**src/rtl/guangsai_dac_pkg.sv**
```systemverilog
// Shared types and default sizing for the laser-control DAC write channels.
package guangsai_dac_pkg;

   typedef enum logic [1:0] {
      IDLE,
      SETUP,
      SHIFT,
      LDAC
   } dac_state_e;

   localparam int DAC_DATA_WIDTH = 16;
   localparam int DAC_CLK_DIV    = 4;
   localparam int DAC_LDAC_PULSE = 2;

endpackage

```
**src/rtl/dac_sck_divider.sv**
```systemverilog
// Phase counter for the local SCK: one-cycle tick every CLK_DIV clocks.
module dac_sck_divider #(
   parameter int CLK_DIV = 4
) (
   input  logic clock,
   input  logic reset,
   input  logic clear,
   input  logic run,
   output logic tick
);

   localparam int CW = $clog2(CLK_DIV + 1);
   localparam logic [CW-1:0] CNT_LAST = CW'(CLK_DIV - 1);

   logic [CW-1:0] cnt_q;
   logic [CW-1:0] cnt_d;

   always_comb begin
      cnt_d = cnt_q;
      tick  = 1'b0;
      if (clear || !run) begin
         cnt_d = '0;
      end else if (cnt_q == CNT_LAST) begin
         cnt_d = '0;
         tick  = 1'b1;
      end else begin
         cnt_d = cnt_q + 1'b1;
      end
   end

   always_ff @(posedge clock or negedge reset) begin
      if (!reset) begin
         cnt_q <= '0;
      end else begin
         cnt_q <= cnt_d;
      end
   end

endmodule

```
**src/rtl/dac_spi_writer.sv**
```systemverilog
// Single-channel SPI write engine: one DAC code per handshake, MSB first,
// followed by an LDAC latch pulse.
module dac_spi_writer
   import guangsai_dac_pkg::*;
#(
   parameter int DATA_WIDTH = DAC_DATA_WIDTH,
   parameter int CLK_DIV    = DAC_CLK_DIV,
   parameter int LDAC_PULSE = DAC_LDAC_PULSE
) (
   input  logic                  clock,
   input  logic                  reset,
   input  logic                  en,
   input  logic                  in_valid,
   output logic                  in_ready,
   input  logic [DATA_WIDTH-1:0] in_bits,
   output logic                  dac_sck,
   output logic                  dac_cs,
   output logic                  dac_sdi,
   output logic                  dac_ldac,
   output logic                  busy,
   output logic                  done
);

   localparam int BW = $clog2(DATA_WIDTH + 1);
   localparam int LW = $clog2(LDAC_PULSE + 1);
   localparam logic [BW-1:0] BIT_END   = BW'(DATA_WIDTH);
   localparam logic [LW-1:0] LDAC_LAST = LW'(LDAC_PULSE - 1);

   dac_state_e            state_q, state_d;
   logic [DATA_WIDTH-1:0] shreg_q, shreg_d;
   logic [BW-1:0]         bit_q, bit_d;
   logic [LW-1:0]         lcnt_q, lcnt_d;
   logic                  sck_q, sck_d;
   logic                  cs_q, cs_d;
   logic                  sdi_q, sdi_d;
   logic                  ldac_q, ldac_d;
   logic                  done_q, done_d;

   logic accept;
   logic run;
   logic tick;

   assign in_ready = en && (state_q == IDLE);
   assign accept   = in_valid && in_ready;
   assign run      = (state_q == SETUP) || (state_q == SHIFT);

   dac_sck_divider #(
      .CLK_DIV(CLK_DIV)
   ) u_div (
      .clock(clock),
      .reset(reset),
      .clear(accept),
      .run  (run),
      .tick (tick)
   );

   always_comb begin
      state_d = state_q;
      shreg_d = shreg_q;
      bit_d   = bit_q;
      lcnt_d  = lcnt_q;
      sck_d   = sck_q;
      cs_d    = cs_q;
      sdi_d   = sdi_q;
      ldac_d  = ldac_q;
      done_d  = 1'b0;
      unique case (state_q)
         IDLE: begin
            if (accept) begin
               state_d = SETUP;
               shreg_d = in_bits;
               bit_d   = '0;
               cs_d    = 1'b0;
               sdi_d   = in_bits[DATA_WIDTH-1];
            end
         end
         SETUP: begin
            if (tick) begin
               state_d = SHIFT;
               sck_d   = 1'b1;
            end
         end
         SHIFT: begin
            if (tick) begin
               if (sck_q) begin
                  // Zeros shift in, so SDI falls to 0 after the last bit.
                  sck_d   = 1'b0;
                  shreg_d = shreg_q << 1;
                  sdi_d   = shreg_q[DATA_WIDTH-2];
                  bit_d   = bit_q + 1'b1;
               end else if (bit_q == BIT_END) begin
                  state_d = LDAC;
                  cs_d    = 1'b1;
                  ldac_d  = 1'b0;
                  lcnt_d  = '0;
               end else begin
                  sck_d = 1'b1;
               end
            end
         end
         LDAC: begin
            if (lcnt_q == LDAC_LAST) begin
               state_d = IDLE;
               ldac_d  = 1'b1;
               done_d  = 1'b1;
            end else begin
               lcnt_d = lcnt_q + 1'b1;
            end
         end
         default: begin
            state_d = IDLE;
         end
      endcase
   end

   always_ff @(posedge clock or negedge reset) begin
      if (!reset) begin
         state_q <= IDLE;
         shreg_q <= '0;
         bit_q   <= '0;
         lcnt_q  <= '0;
         sck_q   <= 1'b0;
         cs_q    <= 1'b1;
         sdi_q   <= 1'b0;
         ldac_q  <= 1'b1;
         done_q  <= 1'b0;
      end else begin
         state_q <= state_d;
         shreg_q <= shreg_d;
         bit_q   <= bit_d;
         lcnt_q  <= lcnt_d;
         sck_q   <= sck_d;
         cs_q    <= cs_d;
         sdi_q   <= sdi_d;
         ldac_q  <= ldac_d;
         done_q  <= done_d;
      end
   end

   assign dac_sck  = sck_q;
   assign dac_cs   = cs_q;
   assign dac_sdi  = sdi_q;
   assign dac_ldac = ldac_q;
   assign busy     = (state_q != IDLE);
   assign done     = done_q;

endmodule
```
**config.mk**
```make
export PLATFORM = ihp-sg13g2
export DESIGN_NAME = dac_spi_writer
export DESIGN_NICKNAME = d
export VERILOG_FILES = /design/src/rtl/guangsai_dac_pkg.sv /design/src/rtl/dac_sck_divider.sv /design/src/rtl/dac_spi_writer.sv
export SDC_FILE = /design/constraint.sdc
export NUM_CORES = 1
export LEC_CHECK = 0
export BUFFER_PORTS_ARGS = -buffer_cell sg13g2_buf_2
export CORE_UTILIZATION = 33
export DETAILED_ROUTE_END_ITERATION = 6
export PLACE_DENSITY = 0.52
export SLEW_MARGIN = 20
export SYNTH_ARGS = -nofsm -noshare
export SYNTH_HDL_FRONTEND = slang
export SYNTH_SLANG_ARGS = --single-unit
```
**constraint.sdc**
```tcl
create_clock -name clock -period 3.15 [get_ports clock]
set_clock_uncertainty 0.1 [all_clocks]
set_input_delay 0.315 -clock clock [delete_from_list [all_inputs] [get_ports clock]]
set_output_delay 0.315 -clock clock [all_outputs]
set_load 0.05 [all_outputs]
```
**ihp-sg13g2_excerpts/config.mk**
```make
# Excerpt of ihp-sg13g2/config.mk
# A value set with ?= is a default, which the design's own settings replace.
export DONT_USE_CELLS += \
sg13g2_lgcp_1 \
sg13g2_sighold \
sg13g2_slgcp_1 \
sg13g2_dfrbp_2
export MIN_ROUTING_LAYER    ?= Metal2
export MAX_ROUTING_LAYER    ?= Metal5
```
**ihp-sg13g2_excerpts/tech.lef**
```lef
# Excerpt of ihp-sg13g2/lef/sg13g2_tech.lef
LAYER Metal2
  TYPE ROUTING ;
  DIRECTION VERTICAL ;
  PITCH 0.48 ;
  WIDTH 0.20 ;
END Metal2
LAYER Metal3
  TYPE ROUTING ;
  DIRECTION HORIZONTAL ;
  PITCH 0.42 ;
  WIDTH 0.20 ;
END Metal3
LAYER Metal4
  TYPE ROUTING ;
  DIRECTION VERTICAL ;
  PITCH 0.48 ;
  WIDTH 0.20 ;
END Metal4
LAYER Metal5
  TYPE ROUTING ;
  DIRECTION HORIZONTAL ;
  PITCH 0.42 ;
  WIDTH 0.20 ;
END Metal5
# Excerpt of ihp-sg13g2/lef/sg13g2_stdcell.lef
SITE CoreSite
  CLASS CORE ;
  SIZE 0.48 BY 3.78 ;
END CoreSite
```
**ihp-sg13g2_excerpts/setRC.tcl**
```tcl
# Excerpt of ihp-sg13g2/setRC.tcl
# kohm/um and pF/um, for estimates until the routed wires are extracted.
set_layer_rc -layer Metal2 -resistance 2.53519E-03 -capacitance 1.69121E-04
set_layer_rc -layer Metal3 -resistance 1.54329E-03 -capacitance 1.82832E-04
set_layer_rc -layer Metal4 -resistance 6.31424E-04 -capacitance 1.66454E-04
set_layer_rc -layer Metal5 -resistance 6.84051E-04 -capacitance 8.57431E-05
set_wire_rc -signal -resistance 2.07259E-03 -capacitance 1.73072E-04
set_wire_rc -clock -resistance 2.48603E-03 -capacitance 1.44812E-04
```
**ihp-sg13g2_excerpts/cells.lib**
```liberty
/* An excerpt, not the whole library; the values are those that the flow read. Cells: for some kinds
   of gate, the type with the most total area after synthesis of run 1. It also covers part of the
   worst setup path after layout of run 1. Delay tables are given for some arcs of that path. Other
   cells, attributes and tables are omitted. */
/* ihp-sg13g2/lib/sg13g2_stdcell_typ_1p20V_25C.lib */
library (sg13g2_stdcell_typ_1p20V_25C) {
  delay_model : table_lookup;
  capacitive_load_unit (1,pf);
  leakage_power_unit : "1pW";
  time_unit : "1ns";
  voltage_unit : "1V";
  nom_temperature : 25;
  nom_voltage : 1.2;
  operating_conditions (sg13g2_stdcell_typ_1p20V_25C) {
    process : 1;
    temperature : 25;
    voltage : 1.2;
  }
  lu_table_template (TIMING_DELAY_7x7ds1) {
    variable_1 : input_net_transition;
    variable_2 : total_output_net_capacitance;
  }
  cell (sg13g2_a21oi_1) {
    area : 9.072;
    cell_leakage_power : 114.477;
    pin (Y) {
      direction : "output";
      function : "!((A1*A2)+B1)";
    }
    pin (A1) {
      direction : "input";
      capacitance : 0.00301392;
    }
    pin (A2) {
      direction : "input";
      capacitance : 0.00304949;
    }
    pin (B1) {
      direction : "input";
      capacitance : 0.00287829;
    }
  }
  cell (sg13g2_buf_1) {
    area : 7.2576;
    pin (X) {
      direction : "output";
      function : "A";
      timing () {
        related_pin : "A";
        timing_sense : positive_unate;
        timing_type : combinational;
        cell_rise (TIMING_DELAY_7x7ds1) {
          index_1 ("0.0186, 0.0966, 0.174, 0.3294, 0.6408, 1.263, 2.5074");
          index_2 ("0.001, 0.0234, 0.039, 0.0648, 0.108, 0.18, 0.3");
          values ( \
            "0.0497009, 0.115315, 0.158891, 0.230819, 0.350969, 0.551218, 0.884669", \
            "0.0829743, 0.149228, 0.192875, 0.26469, 0.385024, 0.585176, 0.91895", \
            "0.103788, 0.170779, 0.214343, 0.286279, 0.406452, 0.606907, 0.940268", \
            "0.132908, 0.202704, 0.246186, 0.317797, 0.437829, 0.63809, 0.971759", \
            "0.172056, 0.249008, 0.292117, 0.363637, 0.483223, 0.683356, 1.01661", \
            "0.224761, 0.315172, 0.358203, 0.429152, 0.5489, 0.747993, 1.08054", \
            "0.295565, 0.406667, 0.45348, 0.525325, 0.64542, 0.845755, 1.1786" \
          );
        }
      }
    }
    pin (A) {
      direction : "input";
      capacitance : 0.00226339;
    }
  }
  cell (sg13g2_dfrbpq_1) {
    area : 48.9888;
    cell_leakage_power : 510.516;
    pin (Q) {
      direction : "output";
      function : "IQ";
      timing () {
        related_pin : "CLK";
        timing_sense : non_unate;
        timing_type : rising_edge;
        cell_rise (TIMING_DELAY_7x7ds1) {
          index_1 ("0.0186, 0.0966, 0.174, 0.3294, 0.6408, 1.263, 2.5074");
          index_2 ("0.001, 0.0234, 0.039, 0.0648, 0.108, 0.18, 0.3");
          values ( \
            "0.156312, 0.221556, 0.264872, 0.336742, 0.456284, 0.655461, 0.98727", \
            "0.193883, 0.259702, 0.303134, 0.374646, 0.494267, 0.693571, 1.02603", \
            "0.219552, 0.28525, 0.328671, 0.400172, 0.519756, 0.718981, 1.05283", \
            "0.258003, 0.323679, 0.367198, 0.438686, 0.558207, 0.75734, 1.0894", \
            "0.313349, 0.378983, 0.422406, 0.494019, 0.613563, 0.812697, 1.14462", \
            "0.389671, 0.455303, 0.498808, 0.570266, 0.689911, 0.889149, 1.22102", \
            "0.492522, 0.55849, 0.601935, 0.673454, 0.793027, 0.992345, 1.32417" \
          );
        }
      }
    }
    pin (CLK) {
      direction : "input";
      capacitance : 0.00276968;
    }
    pin (D) {
      direction : "input";
      capacitance : 0.00141962;
    }
    pin (RESET_B) {
      direction : "input";
      capacitance : 0.00508666;
    }
    ff (IQ,IQN) {
      clear : "RESET_B'";
      clocked_on : "CLK";
      next_state : "D";
    }
  }
  cell (sg13g2_mux2_1) {
    area : 18.144;
    cell_leakage_power : 246.339;
    pin (X) {
      direction : "output";
      function : "(!S*A0)+(S*A1)";
    }
    pin (A0) {
      direction : "input";
      capacitance : 0.00278055;
    }
    pin (A1) {
      direction : "input";
      capacitance : 0.00288461;
    }
    pin (S) {
      direction : "input";
      capacitance : 0.00505031;
    }
  }
}
```
; ---- Cells and area after synthesis of run 1, for the excerpt's cell types
[synth_cells_by_type]
columns = lib_cell, n, area_um2
row1 = dfrbpq_1, 32, 1567.6
row2 = mux2_1, 32, 580.6
row3 = a21oi_1, 10, 90.7
row4 = buf_1, 1, 7.3
row5 = types not in the excerpt (23), 69, 727.5
row6 = all cells, 144, 2973.7

; ---- Cell delays on the worst setup path of the routed design of run 1
; Loads are pin plus wire capacitance. Wire resistance can move a delay away from a plain table lookup.
[layout_path_start]
path_type = reg-to-reg
launch_clk_at_ns = 0.2201
[layout_path_arcs]
columns = lib_cell, arc, edge_in_out, input_wire_delay_ns, in_slew_ns, fanout, load_pF, arc_delay_ns, out_arrival_ns
row1 = dfrbpq_1, CLK to Q, rise to rise, 0.0000, 0.0366, 4, 0.0175, 0.2130, 0.4331
row2 = nand3b_1, B to Y, rise to fall, 0.0001, 0.0788, 7, 0.0315, 0.2665, 0.6997
row3 = or3_1, C to X, fall to fall, 0.0004, 0.2764, 3, 0.0145, 0.2343, 0.9343
row4 = nand2_2, B to Y, fall to rise, 0.0002, 0.0730, 3, 0.0109, 0.0586, 0.9931
row5 = buf_1, A to X, rise to rise, 0.0001, 0.0472, 8, 0.0547, 0.2142, 1.2075
row6 = mux2_1, S to X, rise to fall, 0.0015, 0.2271, 1, 0.0050, 0.2154, 1.4244
[layout_capture]
t_arrival_ns = 1.4244
required_ns = 3.1528
path_slack_ns = 1.7284

==> impl_metrics.ini, run 1 <==
[synthesis]
netlist_area_mm2 = 0.00297
yosys.area.top_type = dfrbpq_1
muxShareOfSynthArea = 0.195
synth-simple-area-share = 0.137
synth-main-ff-cell = dfrbpq_1
ys_seq_area_frac = 0.527
synthTopCellsByArea = dfrbpq_1 53%, mux2_1 20%, a21oi_1 3.1%
synth_comb_area_leader = multiplexers
yosysWarnings = 1
synth_cell_types = 27
syn_nets = 164
synth.avg_cell_area_um2 = 20.7
ys_ff_latch = 32
synth-xor-area-share = 0.00976
syn_inst = 144
synth_compound_area_frac = 0.0646
synth_top_cell_area_share = 0.527

[cts]
cts-buffers-inserted = 9
clkLatencyLatePin_ps = 220
root_buffer = buf_4
cts.htree.levels = 3
ctsLongestPathBuffers = 2
clock_sinks = 32
hold_buffers = 0
cts_resized = 0
post-cts-setup-buffer-count = 0
clkTransAtPathRegs_ps = 40
cts_tree = done

[worst_setup_path]
cp_top_family = simple AND/OR/NAND/NOR gates
path_buf_inv = 1
worstSetupStartpointType = flop
r2r-start = u_div.cnt_q[0]
path_class = flop to flop
crit_fanout = 8
crit_chain = nand3b_1 -> or3_1 -> nand2_2 -> buf_1 -> mux2_1
reg2reg_slack_ps = 1730
slowest_delay_ps = 270
r2r_end = shreg_q[8]
r2r_cells = 5
end_kind = flop
crit_required_ps = 3150
crit_slowest_cell = nand3b_1
arrival_ps = 1420

[drt]
drt_iter0_markers = 66
drt-total-wl_um = 4660
dr_wl_metal3_um = 2010
routed-wl-metal4_um = 75
wl_metal2_um = 2580
vias = 1114
wire_per_inst_um = 25.4
viasPerCell = 6.09
drc = 0
ant_nets = 0
drtPass1Iterations = 4

[floorplanning]
tap_cells = 0
num_rows = 24
pin_count = 27
die_w_um = 130
die_h_um = 130
die-area_mm2 = 0.0169
initial_core_util = 0.347
core_mm2 = 0.00858

[timing]
worstMarginPinSlew_ps = 276
max_freq_mhz = 703
hold_violations = 0
setup_slack_ps = 1730
period_share = 0.451
grt_setup_unrepaired = false
drv_fanout = 0
max_slew_margin = 0.890
min_period_ps = 1420
finalSetupViolCount = 0
final_max_slew_viol_count = 0
fin_setup_tns_ps = 0

[placed_design]
dp_hpwl_um = 3670
dpl.cell_count = 174
post-place-ws_ps = 1720
port_buffers = 26
gp_congestion = 0.460

[power_and_ir_drop]
leakagePower_nw = 346
p_per_area_mw_per_mm2 = 229
ir_drop_uv = 717

[grt]
grt_use_total = 0.0415
grt_max_degree = 9
antenna_found_initial = 0
grt_overflow = 0
grt_pass1_wl_um = 7570
grt_pass1_vias = 1168

[run]
maxCapViolations = 0

[hold_path]
hold-path-cell-count = 2
min_path_type = flop to flop
worstHoldStart = u_div.cnt_q[2]
whs_endpoint = u_div.cnt_q[2]

[final_layout]
layout_common_cells = 32 x mux2_1, 32 x dfrbpq_1, 26 x buf_2
stdcell_count = 183
drive_gt1_frac = 0.213
insertedDiodeCount = 0
area_growth_pct = 9.88
fin_nets = 205

[outcome]
status = complete, no violations
==> power by group <==
part	internal (W)	switching, W	total, W
combinational	0.00000705	0.00000781	0.0000149
sequential	0.000538	0	0.000538
clock	0.000104	0.0000921	0.000197
==> final cells by class <==
| type | instances | area, µm² |
|---|---|---|
| clock buffers | 9 | 131 |
| fillers | 547 | 5310 |
| repair buffers | 37 | 316 |
| flip-flops and latches | 32 | 1570 |
| multi-input cells | 97 | 1210 |
| inverters | 8 | 43.5 |
==> cells by family after synthesis <==
group | Yosys count
AOI/OAI and AO/OA | 20
xor gates and xnor gates | 2
muxes | 32
and+or+nand+nor | 43
buffers and inverters | 15
DFF | 32
==> metal layers <==
metal	track usage	up-vias	part of all wire
Metal4	0.00165	0	0.016
Metal3	0.0630	14	0.43
Metal2	0.107	498	0.55
Metal5	0	-	0
Metal1	-	602	-
==> through the flow <==
stage | area, µm² | hold WS [ps] | total power [W] | util
2_1_floorplan | 2970 | 157 | 0.000545 | -
3_3_place_gp | 3140 | 173 | 0.000559 | 0.366
3_5_place_dp | 3140 | 180 | 0.000559 | 0.366
4_1_cts | 3270 | 190 | 0.000756 | 0.381
5_1_grt | 3270 | 185 | 0.000775 | 0.381
6_report | 3270 | 185 | 0.000750 | 0.381
==> cell usage after synthesis, drive strengths merged (3+ instances only) <==
cell type and n:
nand2 9, inv 8, mux2 32, nand2b 7, o21ai 6, dfrbpq 32, and2 3, nor2 8
nand3 4, buf 7, a21oi 10
==> worst register-to-register path, stage by stage, from the launching register on <==
cell and delay (ps):
dfrbpq_1 210, nand3b_1 270, or3_1 230, nand2_2 60, buf_1 210, mux2_1 220
==> state kept, by name (all words and copies together) (netlist names) <==
signal,cells
dac_sck,1
done,1
lcnt_q,2
dac_sdi,1
bit_q,5
state_q,2
dac_ldac,1
u_div.cnt_q,3
shreg_q,15
dac_cs,1
==> worst max-delay path by stage <==
stage / endpoint / depth (start not counted) / from
after floorplan: shreg_q[10] / 6 / dac_sck
after global placement: shreg_q[1] / 5 / u_div.cnt_q[0]
after detailed placement: shreg_q[8] / 5 / u_div.cnt_q[0]
after CTS: shreg_q[8] / 5 / u_div.cnt_q[0]
after global routing: shreg_q[10] / 5 / u_div.cnt_q[0]
final: shreg_q[8] / 5 / u_div.cnt_q[0]
No activity file was read; power rests on OpenSTA's default activity.
==> inputs of run 2 (changes only) <==
==> constraint.sdc (replaced) <==
create_clock -name clock -period 1.45 [get_ports clock]
set_clock_uncertainty 0.1 [all_clocks]
set_input_delay 0.145 -clock clock [delete_from_list [all_inputs] [get_ports clock]]
set_output_delay 0.145 -clock clock [all_outputs]
set_load 0.05 [all_outputs]
==> impl_metrics.ini, run 2 (synthesis gave the netlist of run 1 again) <==
[outcome]
status = complete, no violations

[grt]
grt_max_degree = 9
grt_use_metal3 = 0.0647
grt_overflow = 0
antenna_found_initial = 0
grt_pass1_wl_um = 7620
grt_pass1_vias = 1193
use_metal2 = 0.109
grt_use_total = 0.0421
grt.busiest_layer = Metal2
metal4_usage = 0

[worst_setup_path]
end_kind = flop
crit_fanout = 8
reg2reg_slack_ps = 130
worstSetupStartpointType = flop
path_class = flop to flop
crit_required_ps = 1450
r2r_cells = 5
r2r_end = shreg_q[8]
arrival_ps = 1320
r2r-start = state_q[1]

[placed_design]
post-place-ws_ps = 141
gp_congestion = 0.458
port_buffers = 26
dp_hpwl_um = 3730

[timing]
worstMarginPinSlew_ps = 234
fin_setup_tns_ps = 0
drv_fanout = 0
finalSetupViolCount = 0
grt_setup_unrepaired = false
max_slew_margin = 0.907
setup_slack_ps = 130
max_freq_mhz = 758
period_share = 0.910
hold_violations = 0
min_period_ps = 1320
final_max_slew_viol_count = 0

[power_and_ir_drop]
ir_drop_uv = 1970
p_per_area_mw_per_mm2 = 499
leakagePower_nw = 350
power_w = 0.00163

[drt]
dr_wl_metal3_um = 2090
wl_metal2_um = 2730
wire_per_inst_um = 26.6
vias = 1128
drt-total-wl_um = 4870
viasPerCell = 6.16
drtPass1Iterations = 4
drc = 0
ant_nets = 0
drt_iter0_markers = 57
routed-wl-metal4_um = 31

[cts]
cts_tree = done
post-cts-setup-buffer-count = 0
clkLatencyLatePin_ps = 220
ctsLongestPathBuffers = 2
cts_resized = 0
root_buffer = buf_4
clkTransAtPathRegs_ps = 40
clock_sinks = 32
cts.htree.levels = 3
cts-buffers-inserted = 9
hold_buffers = 0

[floorplanning]
tap_cells = 0
die_h_um = 130
initial_core_util = 0.347
die_w_um = 130
num_rows = 24
die-area_mm2 = 0.0169
pin_count = 27
core_mm2 = 0.00858

[final_layout]
fin_nets = 205
largest_register_ffs = 15
drive_gt1_frac = 0.219
max_flop_register = shreg_q
top_regs = shreg_q: 15 flops, bit_q: 5 flops, u_div.cnt_q: 3 flops
insertedDiodeCount = 0
layout_common_cells = 32 x mux2_1, 32 x dfrbpq_1, 27 x buf_2
area_growth_pct = 9.95

[hold_path]
min_path_type = primary input to async pin

[run]
maxCapViolations = 0
## run 2: area by class of cell
class | count | area, µm²
Fill cell | 531 | 5310
Sequential cell | 32 | 1570
Multi-Input combinational cell | 97 | 1210
Timing Repair Buffer | 37 | 318
Clock buffer | 9 | 131
Inverter | 8 | 43.5
## run 2: power breakdown
group | switching, W | internal, W
Combinational | 0.0000175 | 0.0000149
Clock | 0.000205 | 0.000226
Sequential | 0 | 0.00117
## run 2: critical path: stages, from the launching register on
cell      delay (ps)
dfrbpq_1         240
nand2b_2         160
or3_1            220
nand2_2          110
buf_2            180
mux2_1           190
## run 2: metrics by stage
stage / utilization / hold WS [ps] / area, µm² / instances
after global placement: 0.366 / 174 / 3140 / 174
after CTS: 0.381 / 76.6 / 3270 / 183
final: 0.381 / 84.4 / 3270 / 183
after detailed placement: 0.366 / 176 / 3140 / 174
after global routing: 0.381 / 81.8 / 3270 / 183
after floorplan: - / 142 / 2970 / 144
## run 2: worst max path at each step
stage / slack, ps / to / from
2_1_floorplan: 220 / shreg_q[10] / dac_sck
3_3_place_gp: 200 / shreg_q[10] / state_q[1]
3_5_place_dp: 140 / shreg_q[8] / state_q[1]
4_1_cts: 120 / shreg_q[8] / state_q[1]
5_1_grt: 30 / shreg_q[8] / state_q[1]
6_report: 130 / shreg_q[8] / state_q[1]
## run 2: routing by layer
| layer | part of all wire | up-vias |
|---|---|---|
| Metal1 | - | 600 |
| Metal2 | 0.56 | 511 |
| Metal3 | 0.43 | 15 |
| Metal4 | 0.0064 | 2 |
| Metal5 | 0.0031 | - |
==> inputs of run 3 (changes only) <==
--- a/config.mk
+++ b/config.mk
@@ -6,7 +6,9 @@
 export NUM_CORES = 1
 export LEC_CHECK = 0
 export BUFFER_PORTS_ARGS = -buffer_cell sg13g2_buf_2
+export CORE_ASPECT_RATIO = 2
 export CORE_UTILIZATION = 33
+export CTS_CLUSTER_SIZE = 7
 export DETAILED_ROUTE_END_ITERATION = 6
 export PLACE_DENSITY = 0.52
 export SLEW_MARGIN = 20
==> constraint.sdc (replaced) <==
create_clock -name clock -period 1.41 [get_ports clock]
set_clock_uncertainty 0.1 [all_clocks]
set_input_delay 0.141 -clock clock [delete_from_list [all_inputs] [get_ports clock]]
set_output_delay 0.141 -clock clock [all_outputs]
set_load 0.05 [all_outputs]
==> impl_metrics.ini, run 3 (synthesis gave the netlist of run 1 again) <==
[outcome]
status = complete, no violations

[timing]
fin_setup_tns_ps = 0
grt_setup_unrepaired = false
max_freq_mhz = 793
worstMarginPinSlew_ps = 229
final_max_slew_viol_count = 0
hold_violations = 0
min_period_ps = 1260
hold_ws_ps = 46.5
period_share = 0.895
setup_slack_ps = 149
max_slew_margin = 0.908
finalSetupViolCount = 0
drv_fanout = 0

[cts]
cts_tree = done
hold_buffers = 0
clkLatencyLatePin_ps = 220
ctsLongestPathBuffers = 2
cts-buffers-inserted = 9
clkTransAtPathRegs_ps = 40
cts.htree.levels = 3
root_buffer = buf_4
post-cts-setup-buffer-count = 0
cts_resized = 0
clock_sinks = 32

[worst_setup_path]
crit_fanout = 8
worstSetupStartpointType = flop
arrival_ps = 1270
cp_top_family = buffers and inverters
slowest_delay_ps = 240
crit_required_ps = 1410
path_buf_inv = 2
crit_chain = nand2b_2 -> buf_1 -> buf_1 -> mux2_1 -> mux2_1
crit_slowest_cell = buf_1
end_kind = flop
path_class = flop to flop

[floorplanning]
core_mm2 = 0.00883
num_rows = 35
tap_cells = 0
pin_count = 27
die_h_um = 169
die-area_mm2 = 0.0173
initial_core_util = 0.337
die_w_um = 102

[final_layout]
layout_common_cells = 32 x mux2_1, 32 x dfrbpq_1, 27 x buf_2
drive_gt1_frac = 0.215
top_regs = shreg_q: 15 flops, bit_q: 5 flops, u_div.cnt_q: 3 flops
insertedDiodeCount = 0
largest_register_ffs = 15
fillCellCount = 564
area_growth_pct = 10.7
max_flop_register = shreg_q
stdcell_count = 186
fin_nets = 208

[power_and_ir_drop]
leakagePower_nw = 359
ir_drop_uv = 4460
power_w = 0.00168
p_per_area_mw_per_mm2 = 509

[grt]
grt_max_degree = 9
grt_pass1_vias = 1267
antenna_found_initial = 0
grt_use_total = 0.0454
grt_pass1_wl_um = 8060
grt_overflow = 0

[drt]
viasPerCell = 6.04
drt-total-wl_um = 5070
vias = 1124
drc = 0
drtPass1Iterations = 4
wire_per_inst_um = 27.3
drt_iter0_markers = 83
ant_nets = 0

[placed_design]
dpl.cell_count = 177
port_buffers = 26
dp_hpwl_um = 3990
post-place-ws_ps = 145
gp_congestion = 0.484

[run]
maxCapViolations = 0

[hold_path]
min_path_type = primary input to async pin
==> run 3: cell types whose count changed in the layout (fill, tap and decap cells not counted), sizes merged <==
cell,previous run,this run
buf,46,49
==> run 3: layout make-up <==
cell class              instances  area, µm²  share of cell area
repair buffers                 40        339               0.103
clock buffers                   9        131              0.0397
multi-input cells              97       1210               0.368
flip-flops and latches         32       1570               0.476
inverters                       8       43.5              0.0132
==> run 3: where the power goes <==
part | internal, W | switching [W]
Sequential | 0.00120 | 0
Clock | 0.000233 | 0.000206
Combinational | 0.0000158 | 0.0000180
==> run 3: path summary, 6_finish.rpt <==
kind	from	endpoint	slack, ps	cells after the start
worst max-delay path	state_q[0]	shreg_q[10]	150	5
worst min-delay path	reset	state_q[0]	50	1
worst max register to register	state_q[0]	shreg_q[10]	150	5
worst min register to register	u_div.cnt_q[2]	u_div.cnt_q[2]	200	2
max in group asynchronous	reset	shreg_q[11]	860	2
min in group clock	in_bits[0]	shreg_q[0]	90	4
==> run 3: worst reg2reg max path, stage delays in order (launching register included) <==
cell	delay, ps
dfrbpq_1	220
nand2b_2	110
buf_1	140
buf_1	240
mux2_1	210
mux2_1	120
==> run 3: stage by stage <==
| step | area [µm²] | utilization |
|---|---|---|
| 6_report | 3290 | 0.373 |
| 5_1_grt | 3290 | 0.373 |
| 4_1_cts | 3290 | 0.373 |
| 3_5_place_dp | 3160 | 0.358 |
| 3_3_place_gp | 3160 | 0.358 |
| 2_1_floorplan | 2970 | - |
==> run 3: routing by layer <==
metal,up-vias,GRT usage,routed length (µm)
Metal3,16,0.0653,2080
Metal5,-,0,0
Metal2,501,0.124,2930
Metal4,0,0.00115,61
Metal1,607,-,-
